$ cat src/rtl/apb_slave_regfile_if.sv
`default_nettype none
// ============================================================
// Module   : apb_slave_regfile_if
// Brief    : APB bus bundle between a requester and the register file.
// Revision : 1.0
// ============================================================
interface apb_slave_regfile_if;
    logic [2:0]  Pselx;
    logic        Penable;
    logic        Pwrite;
    logic [31:0] Paddr;
    logic [31:0] Pwdata;
    logic [31:0] Prdata;
    logic        Pready;
    logic        Pslverr;

    modport master (
        output Pselx, Penable, Pwrite, Paddr, Pwdata,
        input  Prdata, Pready, Pslverr
    );

    modport slave (
        input  Pselx, Penable, Pwrite, Paddr, Pwdata,
        output Prdata, Pready, Pslverr
    );
endinterface
`default_nettype wire

$ cat src/rtl/apb_slave_regfile.sv
`default_nettype none
// ============================================================
// Module   : apb_slave_regfile
// Brief    : APB completer with six R/W registers, a transfer counter,
//            an ID register and a programmable number of wait states.
// Revision : 1.0
// ============================================================
module apb_slave_regfile #(
    parameter int SLAVE_ID    = 0,
    parameter int WAIT_STATES = 0
) (
    input  wire                Hclk,
    input  wire                Hresetn,
    apb_slave_regfile_if.slave bus
);
    localparam logic [3:0]  c_wait = 4'(WAIT_STATES);
    localparam logic [31:0] c_id   = 32'h5A5A_0000 | 32'(SLAVE_ID);

    typedef enum logic [0:0] {
        IDLE   = 1'b0,
        ACCESS = 1'b1
    } state_t;

    state_t      r_state;
    state_t      w_state_nxt;
    logic [3:0]  r_wcnt;
    logic [3:0]  w_wcnt_nxt;
    logic        w_latch;
    logic [7:0]  r_addr;
    logic        r_write;
    logic [31:0] r_regs [0:5];
    logic [15:0] r_xcnt;
    logic        w_sel;
    logic        w_pready;
    logic        w_err;
    logic [2:0]  w_idx;
    logic [31:0] w_rdval;
    logic        w_unused;

    assign w_sel    = bus.Pselx[SLAVE_ID];
    assign w_unused = ^{bus.Paddr[31:8], bus.Pselx};
    assign w_idx    = r_addr[4:2];

    always_comb begin
        w_state_nxt = r_state;
        w_wcnt_nxt  = r_wcnt;
        w_latch     = 1'b0;
        case (r_state)
            IDLE: begin
                // Only a proper setup phase opens a transfer.
                if (w_sel && !bus.Penable) begin
                    w_state_nxt = ACCESS;
                    w_wcnt_nxt  = c_wait;
                    w_latch     = 1'b1;
                end
            end
            ACCESS: begin
                if (w_sel && bus.Penable) begin
                    if (r_wcnt != 4'd0) begin
                        w_wcnt_nxt = r_wcnt - 4'd1;
                    end else begin
                        w_state_nxt = IDLE;
                    end
                end else begin
                    w_state_nxt = IDLE;
                end
            end
            default: w_state_nxt = IDLE;
        endcase
    end

    // Gated by Hresetn so the outputs stay quiet while reset is held.
    assign w_pready = Hresetn && (r_state == ACCESS) && (r_wcnt == 4'd0)
                      && w_sel && bus.Penable;

    assign w_err = (r_addr[7:5] != 3'd0) || (r_addr[1:0] != 2'd0)
                   || (r_write && w_idx[2] && w_idx[1]);

    always_comb begin
        w_rdval = 32'h0;
        case (w_idx)
            3'd6:    w_rdval = {16'h0, r_xcnt};
            3'd7:    w_rdval = c_id;
            default: w_rdval = r_regs[w_idx];
        endcase
    end

    assign bus.Pready  = w_pready;
    assign bus.Pslverr = w_pready && w_err;
    assign bus.Prdata  = (w_pready && !r_write && !w_err) ? w_rdval : 32'h0;

    always_ff @(posedge Hclk) begin
        if (!Hresetn) begin
            r_state <= IDLE;
            r_wcnt  <= 4'd0;
            r_addr  <= 8'h0;
            r_write <= 1'b0;
            r_xcnt  <= 16'h0;
            for (int i = 0; i < 6; i++) begin
                r_regs[i] <= 32'h0;
            end
        end else begin
            r_state <= w_state_nxt;
            r_wcnt  <= w_wcnt_nxt;
            if (w_latch) begin
                r_addr  <= bus.Paddr[7:0];
                r_write <= bus.Pwrite;
            end
            if (w_pready) begin
                r_xcnt <= r_xcnt + 16'd1;
            end
            // w_err already rejects writes to indices 6 and 7.
            if (w_pready && r_write && !w_err) begin
                r_regs[w_idx] <= bus.Pwdata;
            end
        end
    end
endmodule
`default_nettype wire

$ cat src/flat_wrapper.sv
// flat-port wrapper written by rule: the top's interface ports become plain ports
module apb_slave_regfile_flat 
#(
    parameter int SLAVE_ID    = 0,
    parameter int WAIT_STATES = 0
)
  (Hclk, Hresetn, bus_Pselx, bus_Penable, bus_Pwrite, bus_Paddr, bus_Pwdata, bus_Prdata, bus_Pready, bus_Pslverr);
  apb_slave_regfile_if bus_i ();
  input  wire Hclk;
  input  wire Hresetn;
  input wire logic [$bits(bus_i.Pselx)-1:0] bus_Pselx;
  input wire logic [$bits(bus_i.Penable)-1:0] bus_Penable;
  input wire logic [$bits(bus_i.Pwrite)-1:0] bus_Pwrite;
  input wire logic [$bits(bus_i.Paddr)-1:0] bus_Paddr;
  input wire logic [$bits(bus_i.Pwdata)-1:0] bus_Pwdata;
  output wire logic [$bits(bus_i.Prdata)-1:0] bus_Prdata;
  output wire logic [$bits(bus_i.Pready)-1:0] bus_Pready;
  output wire logic [$bits(bus_i.Pslverr)-1:0] bus_Pslverr;
  assign bus_i.Pselx = bus_Pselx;
  assign bus_i.Penable = bus_Penable;
  assign bus_i.Pwrite = bus_Pwrite;
  assign bus_i.Paddr = bus_Paddr;
  assign bus_i.Pwdata = bus_Pwdata;
  assign bus_Prdata = bus_i.Prdata;
  assign bus_Pready = bus_i.Pready;
  assign bus_Pslverr = bus_i.Pslverr;
  apb_slave_regfile #(.SLAVE_ID(SLAVE_ID), .WAIT_STATES(WAIT_STATES)) u_core (.Hclk(Hclk), .Hresetn(Hresetn), .bus(bus_i));
endmodule
$ cat config.mk
export PLATFORM = ihp-sg13g2
export DESIGN_NAME = apb_slave_regfile_flat
export DESIGN_NICKNAME = d
export VERILOG_FILES = /design/src/rtl/apb_slave_regfile_if.sv /design/src/rtl/apb_slave_regfile.sv /design/src/flat_wrapper.sv
export SDC_FILE = /design/constraint.sdc
export NUM_CORES = 1
export LEC_CHECK = 0
export ABC_AREA = 0
export CAP_MARGIN = 20
export CORE_UTILIZATION = 60
export CTS_BUF_LIST = sg13g2_buf_4 sg13g2_buf_8 sg13g2_buf_16
export DETAILED_ROUTE_END_ITERATION = 7
export DONT_BUFFER_PORTS = 1
export PLACE_DENSITY = 0.9
export SLEW_MARGIN = 20
export SYNTH_ARGS = -nofsm -noshare
export SYNTH_HDL_FRONTEND = slang
export SYNTH_SLANG_ARGS = --single-unit
$ cat constraint.sdc
create_clock -name Hclk -period 6.2 [get_ports Hclk]
set_input_delay 1.55 -clock Hclk [delete_from_list [all_inputs] [get_ports Hclk]]
set_output_delay 1.55 -clock Hclk [all_outputs]
set_load 0.1 [all_outputs]
-- Yosys cells after proc, flatten, opt, wreduce, memory -nomap -nowiden
Memories as Yosys holds them, arrays and structs flattened. A register that Yosys moved wholly into a read port is not among the register bits.
Index checks and enable logic that the tools add are counted.
- flip-flop bits (word level): 30
- memory bits (writable): 192
- input bits: 71
- output and inout port bits: 34
- logic and storage cells: 58
- memories: 1
- memory list (name ; depth ; bits a word ; read ports ; clocked after Yosys merged registers in ; wr ports ; line ; RTL):
    u_core.r_regs ; 6 ; 32 ; 1 ; 1 ; 6 ; apb_slave_regfile.sv:31 ; logic [31:0] r_regs [0:5];
- add/sub/neg operators: 2
- eq/ne operators: 5
- muxes and demuxes: 20
- bitwise operators: 1
- reduce and logical (&&, ||, !) cells: 24
- operator list (kind ; number):
    $mux 32 ; 2
    $pmux 32 s2 ; 1
    $reduce_or 32->1 ; 1
    $add 16x1->16 const B ; 1
    $logic_and 1x1->1 ; 13
    $mux 4 ; 3
    $mux 1 ; 9
    $mux 3 ; 3
    $pmux 4 s2 ; 1
    $eq 3x3->1 const B ; 2
    $logic_not 4->1 ; 1
    $ne 2x2->1 const B ; 2
    $reduce_bool 4->1 ; 1
    $sub 4x1->4 const B ; 1
    $logic_not 1->1 ; 3
    $reduce_and 3->1 ; 1
    $reduce_bool 3->1 ; 1
    $logic_or 1x1->1 ; 2
    $ne 2x1->1 const B ; 1
    $pmux 1 s2 ; 1
    $reduce_bool 2->1 ; 1
    $not 1->1 ; 1

-- Longest topological paths before layout
Gate-level depths: netlist of run 1.
- word-level depth: 11
- gate-level depth with buffers: 9

-- Least setup slack after synthesis of run 1
No wires, ideal clock.
- path type: input port to output port
- start point: input port bus_Penable
- end point: output port bus_Prdata[17]
- arrival: 3.075 ns
- data required time: 4.650 ns
- setup slack: 1.575 ns
- stages: 9
- buffers on the path: 5
- cells stage by stage: buf_2 and4_1 buf_2 nand4_1 buf_1 buf_2 or3_1 buf_1 nor2_1
- longest elaborated chain between the ends: 4
- RTL lines (item ; line ; RTL):
    start: declaration ; flat_wrapper.sv:12 ; input wire logic [$bits(bus_i.Penable)-1:0] bus_Penable;
    $logic_and 1x1->1 ; apb_slave_regfile.sv:74 ; && w_sel && bus.Penable;
    $logic_and 1x1->1 (2 in series) ; apb_slave_regfile.sv:90 ; assign bus.Prdata = (w_pready && !r_write && !w_err) ? w_rdval : 32'h0;
    $mux 32 ; apb_slave_regfile.sv:90 ;
    end: declaration ; flat_wrapper.sv:16 ; output wire logic [$bits(bus_i.Prdata)-1:0] bus_Prdata;
No other way between the ends.

-- Worst setup path in the final report of run 1
- start point: input port Hresetn
- end point: output port bus_Prdata[2]
- longest elaborated chain between the ends: 7
- RTL lines (item ; line ; RTL):
    start: declaration ; flat_wrapper.sv:10 ; input wire Hresetn;
    $logic_and 1x1->1 (2 in series) ; apb_slave_regfile.sv:73 ; assign w_pready = Hresetn && (r_state == ACCESS) && (r_wcnt == 4'd0)
    $logic_and 1x1->1 (2 in series) ; apb_slave_regfile.sv:74 ;
    $logic_and 1x1->1 (2 in series) ; apb_slave_regfile.sv:90 ;
    $mux 32 ; apb_slave_regfile.sv:90 ;
No other way between the ends.

==> flow_metrics.tcl, run 1 <==
set metrics [dict create \
    status "completed" \
    fin_crit_sh 0.8013 \
    final_hold_viol_count 0 \
    grt_pass1_wl_um 75360 \
    dp_slack_ns 1.309 \
    syn_avg_cell_area_um2 17.88 \
    insertion_delay_ns 0.29 \
    synth_area_leaders "dfrbpq_1 48%, mux2_1 11%, o21ai_1 7.9%" \
    avgRoutedWirePerCell_um 31.73 \
    reg2reg_to "u_core.r_regs[2][2]" \
    via_per_inst 6.906 \
    wirelength_um 49120 \
    rsz0062_at_grt "no" \
    drc_errors 0 \
    grt_max_degree 207 \
    reg2reg_from "u_core.r_addr[1]" \
    holdBufCountCts 0 \
    port_buffers 0 \
    syn-cell-area_mm2 0.02278 \
    rows 51 \
    synth_simple_gate_area_frac 0.1837 \
    ys_warn_count 3 \
    yosys.area.top_type "dfrbpq_1" \
    ant_nets 0 \
    relSlewSlack 0.6300 \
    dpl_cell_area_mm2 0.02428 \
    synth_ff_type "dfrbpq_1" \
    p_leak_nw 896.3 \
    cts_tree "built" \
    startpoint_type "primary input" \
    ys_seq_elements 225 \
    numCtsBuffers 38 \
    drv_cap 0 \
    ioPinCount 105 \
    ctsRootBufferMaster "buf_8" \
    finalSetupViolations 0 \
    synthCells 1274 \
    drt-initial-drc-count 856 \
    grt_usage 0.1216 \
    tns_ns 0 \
    cts_setup_buffers 0 \
    period_needed_ns 4.968 \
    initial_core_util 0.6077 \
    drive_gt1_frac 0.02907 \
    finClkSkew_ns 0.008171 \
    synth_commonest_cells "225 x dfrbpq_1, 199 x o21ai_1, 171 x and2_1" \
    dp_hpwl_um 34360 \
    tap_cells 0 \
    drv_fanout 0 \
    worst_slew_pin_slew_ns 0.9276 \
    grt-ovfl-total 0 \
    clkSinkCount 225 \
    post-route-cell-area_mm2 0.02599 \
    path_class "primary input to output port" \
    synth_top_area_share 0.4840 \
    crit_path_end_kind "output port" \
    vias 10690 \
    hold_path.class "flop to flop" \
    synth.most_common_cell "dfrbpq_1" \
    die_y_um 229.8 \
    drtPass1Iterations 5 \
    n_antenna_cell 0 \
    final_util 0.6936 \
    cp_data_arrival_time_ns 3.42 \
    crit_fanout 206 \
    core_area_mm2 0.03748 \
    cp-startpoint "Hresetn" \
    routabilityCongestion 0.4588 \
    htreeDepth 3 \
    die_w_um 229.8 \
    r2r_slack_ns 3.71 \
    crit_required_ns 4.65 \
    grt_pass1_vias 10290 \
    synth_mux_area_frac 0.1603 \
    cts-resized-gates 0 \
    synth_compound_area_frac 0.1137 \
    path_clk_slew_ns 0.02 \
    cts_buffer_depth 3 \
    power_density_mw_per_mm2 130.7 \
    vdd_drop_max_mv 2.599 \
    setup_slack_ns 1.232 \
    r2r_cells 6 \
    fmax_ghz 0.2013 \
    endpoint "bus_Prdata[2]" \
    slew_violations 0 \
    synth.distinct_cells 33 \
    area_growth_pct 14.12 \
    die-area_mm2 0.05282 \
    ys_seq_area_frac 0.4840 \
    antenna_found_initial 0 \
    nNetsFinal 1616 \
    synth_xor_area_frac 0.003824 \
    synth_comb_area_leader "simple AND/OR/NAND/NOR gates" \
]
sequential cells by signal, indices dropped and copies added, names as in the netlist, named ones only:
signal / count
u_core.r_state: 1
u_core.r_wcnt: 4
u_core.r_write: 1
u_core.r_addr: 8
u_core.r_regs: 192
u_core.r_xcnt: 16
per-stage QoR:
step | hold WS (ns) | std cells | total power [mW]
2_1_floorplan | 0.2765 | 1498 | 2.075
3_3_place_gp | 0.2903 | 1505 | 2.079
3_5_place_dp | 0.2938 | 1505 | 2.082
4_1_cts | 0.3006 | 1548 | 3.388
5_1_grt | 0.3140 | 1548 | 3.455
6_report | 0.3083 | 1548 | 3.396
worst min path at each step:
stage | start | to | slack [ns] | cells after the start
2_1_floorplan | u_core.r_wcnt[3] | u_core.r_wcnt[3] | 0.28 | 2
3_3_place_gp | u_core.r_addr[6] | u_core.r_addr[6] | 0.29 | 2
3_5_place_dp | u_core.r_addr[6] | u_core.r_addr[6] | 0.29 | 2
4_1_cts | u_core.r_addr[6] | u_core.r_addr[6] | 0.30 | 2
5_1_grt | u_core.r_regs[5][28] | u_core.r_regs[5][28] | 0.31 | 2
6_report | u_core.r_addr[6] | u_core.r_addr[6] | 0.31 | 2
layout by cell type (no fill, tap or decap), types with 2 or more instances in the layout:
cell type,count
dfrbpq_1,225
tiehi,225
o21ai_1,199
and2_1,171
buf_1,144
mux2_1,134
nand2_1,83
nand4_1,79
nand2b_1,36
nor2_1,34
buf_16,33
mux4_1,32
a22oi_1,25
nor3_1,18
a21o_1,18
a21oi_1,17
nand3_1,15
inv_1,13
a221oi_1,9
buf_8,9
xnor2_1,5
nor4_1,4
or3_1,4
nor2b_1,4
and4_1,3
nor4_2,2
or4_1,2
power by group:
group,total [mW],switching (mW),internal (mW)
Sequential,1.98,0.00374,1.97
Clock,1.32,0.445,0.878
Combinational,0.0965,0.0601,0.0363
worst max-delay path, cell delays in order:
cell     delay, ns
and4_1        0.25
nand4_1       0.27
buf_1         0.27
nor4_2        0.20
buf_1         0.21
buf_1         0.19
a21o_1        0.42
cell type report:
class	count	area, um^2
sequential	225	11020
clock buffer	42	1709
timing repair buffer	144	1045
multi-input combinational	899	10510
inverter	12	65.32
clock inverter	1	5.443
fill	1598	11480
tie	225	1633
routing by layer:
layer	GRT usage	vias up	routed length (um)
Metal1	-	5053	-
Metal4	0.005960	9	4096
Metal5	0	-	38
Metal3	0.1806	656	20860
Metal2	0.3140	4972	24130
logic make-up (layout without fill, tap and decap cells):
logic type,Yosys count,after routing
AOI/OAI and AO/OA,268,268
xor gates and xnor gates,6,6
buffers and inverters,149,199
DFF,225,225
muxes,166,166
other,1,225
and+or+nand+nor,459,459
No activity file was read; power rests on OpenSTA's default activity.
==> run 2, diff against run 1 <==
Clock period 6.2 ns to 5.15 ns, I/O delays scaled along.
==> run 2 against run 1 <==
Largest cell class unchanged. Global-route usage shrank 0.096 points. Register-to-register slack lost 1.0 ns. Routed wire length shrank 1.1%.
==> flow_metrics.tcl, run 2 (synthesis gave the netlist of run 1 again) <==
set metrics [dict create \
    status "completed" \
    numCtsBuffers 38 \
    htreeDepth 3 \
    wirelength_um 48560 \
    dpl_cell_area_mm2 0.02428 \
    tns_ns 0 \
    path_cells "and4_1 -> nand4_1 -> buf_1 -> or3_1 -> nor2_1 -> buf_1" \
    hold_path.class "flop to flop" \
    die_w_um 229.8 \
    grt_usage 0.1207 \
    fin_crit_sh 0.8552 \
    crit_required_ns 3.86 \
    antenna_found_initial 0 \
    path_clk_slew_ns 0.02 \
    ioPinCount 105 \
    startpoint_type "primary input" \
    cts_buffer_depth 3 \
    path_common_cell "buf_1" \
    p_switching_mw 0.6175 \
    drc_errors 0 \
    period_needed_ns 4.405 \
    n_antenna_cell 0 \
    critPathSlowestCell "buf_1" \
    combPwrFrac 0.028 \
    drtPass1Iterations 5 \
    finalSetupViolations 0 \
    ant_nets 0 \
    power_frac_seq 0.581 \
    path_buf_inv 2 \
    rsz0062_at_grt "no" \
    crit_family "simple AND/OR/NAND/NOR gates" \
    cts_setup_buffers 0 \
    regMostFlops "u_core.r_regs" \
    holdBufCountCts 0 \
    drv_cap 0 \
    reg_top3 "u_core.r_regs (192), u_core.r_xcnt (16), u_core.r_addr (8)" \
    drv_fanout 0 \
    final_cell_mix "225 x dfrbpq_1, 225 x tiehi, 199 x o21ai_1" \
    p_sw_frac 0.1508 \
    grt_pass1_vias 10330 \
    cp_data_arrival_time_ns 3.12 \
    final_hold_viol_count 0 \
    vias 10670 \
    crit_path_end_kind "output port" \
    initial_core_util 0.6077 \
    p_int_mw 3.475 \
    grt_pass1_wl_um 74850 \
    fmax_ghz 0.2270 \
    nNetsFinal 1616 \
    rows 51 \
    p_total_mw 4.094 \
    grt-ovfl-total 0 \
    reg2reg_from "u_core.r_addr[5]" \
    port_buffers 0 \
    p_leak_nw 903.0 \
    cts-resized-gates 0 \
    clkSinkCount 225 \
    crit_path_max_incr_delay_ns 0.39 \
    tap_cells 0 \
    drt-initial-drc-count 860 \
    worst_slew_pin_slew_ns 0.5106 \
    die-area_mm2 0.05282 \
    crit_fanout 206 \
    dp_hpwl_um 34330 \
    cp-startpoint "Hresetn" \
    pwr-share-clk 0.391 \
    avgRoutedWirePerCell_um 31.37 \
    finClkSkew_ns 0.007496 \
    insertion_delay_ns 0.29 \
    drive_gt1_frac 0.02907 \
    power_density_mw_per_mm2 157.5 \
    routabilityCongestion 0.4569 \
    grt_max_degree 207 \
    vdd_drop_max_mv 3.159 \
    area_growth_pct 14.12 \
    cts_tree "built" \
    min-delay-start "u_core.r_addr[0]" \
    die_y_um 229.8 \
    core_area_mm2 0.03748 \
    relSlewSlack 0.7964 \
    slew_violations 0 \
    largest_reg_flops 192 \
    via_per_inst 6.890 \
    path_class "primary input to output port" \
    ctsRootBufferMaster "buf_8" \
    post-route-cell-area_mm2 0.02599 \
]
-- run 2: worst reg2reg max path: stages (launching register included) --
cell      delay (ns)
dfrbpq_1        0.19
nor4_1          0.39
and4_1          0.35
buf_1           0.19
nand4_1         0.46
buf_1           0.33
buf_1           0.27
mux2_1          0.19
-- run 2: final cells by class --
| class | count | area, um^2 |
|---|---|---|
| fill | 1550 | 11480 |
| inverter | 12 | 65.32 |
| clock buffer | 42 | 1709 |
| clock inverter | 1 | 5.443 |
| tie | 225 | 1633 |
| multi-input combinational | 899 | 10510 |
| timing repair buffer | 144 | 1045 |
| sequential | 225 | 11020 |
-- run 2: path summary, 6_finish.rpt --
kind | to | slack (ns) | cells past startpoint
max | bus_Prdata[20] | 0.75 | 6
min | u_core.r_addr[0] | 0.30 | 2
max reg2reg | u_core.r_regs[4][12] | 2.67 | 7
min reg2reg | u_core.r_addr[0] | 0.30 | 2
-- run 2: power by group through the flow --
stage / registers [mW] / clock network (mW) / logic (mW)
2_1_floorplan: 2.39 / 0 / 0.104
3_3_place_gp: 2.40 / 0 / 0.106
3_5_place_dp: 2.40 / 0 / 0.108
4_1_cts: 2.38 / 1.59 / 0.109
5_1_grt: 2.38 / 1.65 / 0.125
6_report: 2.38 / 1.60 / 0.116
-- run 2: metrics by stage --
stage	utilization	setup WS, ns	cells	hold slack, ns
2_1_floorplan	-	1.050	1498	0.2765
3_3_place_gp	0.6478	0.8565	1505	0.2854
3_5_place_dp	0.6478	0.7938	1505	0.2930
4_1_cts	0.6936	0.7912	1548	0.3001
5_1_grt	0.6936	0.4516	1548	0.3215
6_report	0.6936	0.7455	1548	0.2993
-- run 2: layer usage --
layer | up-vias | GRT usage | wire (um)
Metal4 | 13 | 0.007450 | 3817
Metal2 | 4982 | 0.3099 | 24050
Metal1 | 5062 | - | -
Metal5 | - | 0 | 90
Metal3 | 609 | 0.1792 | 20610
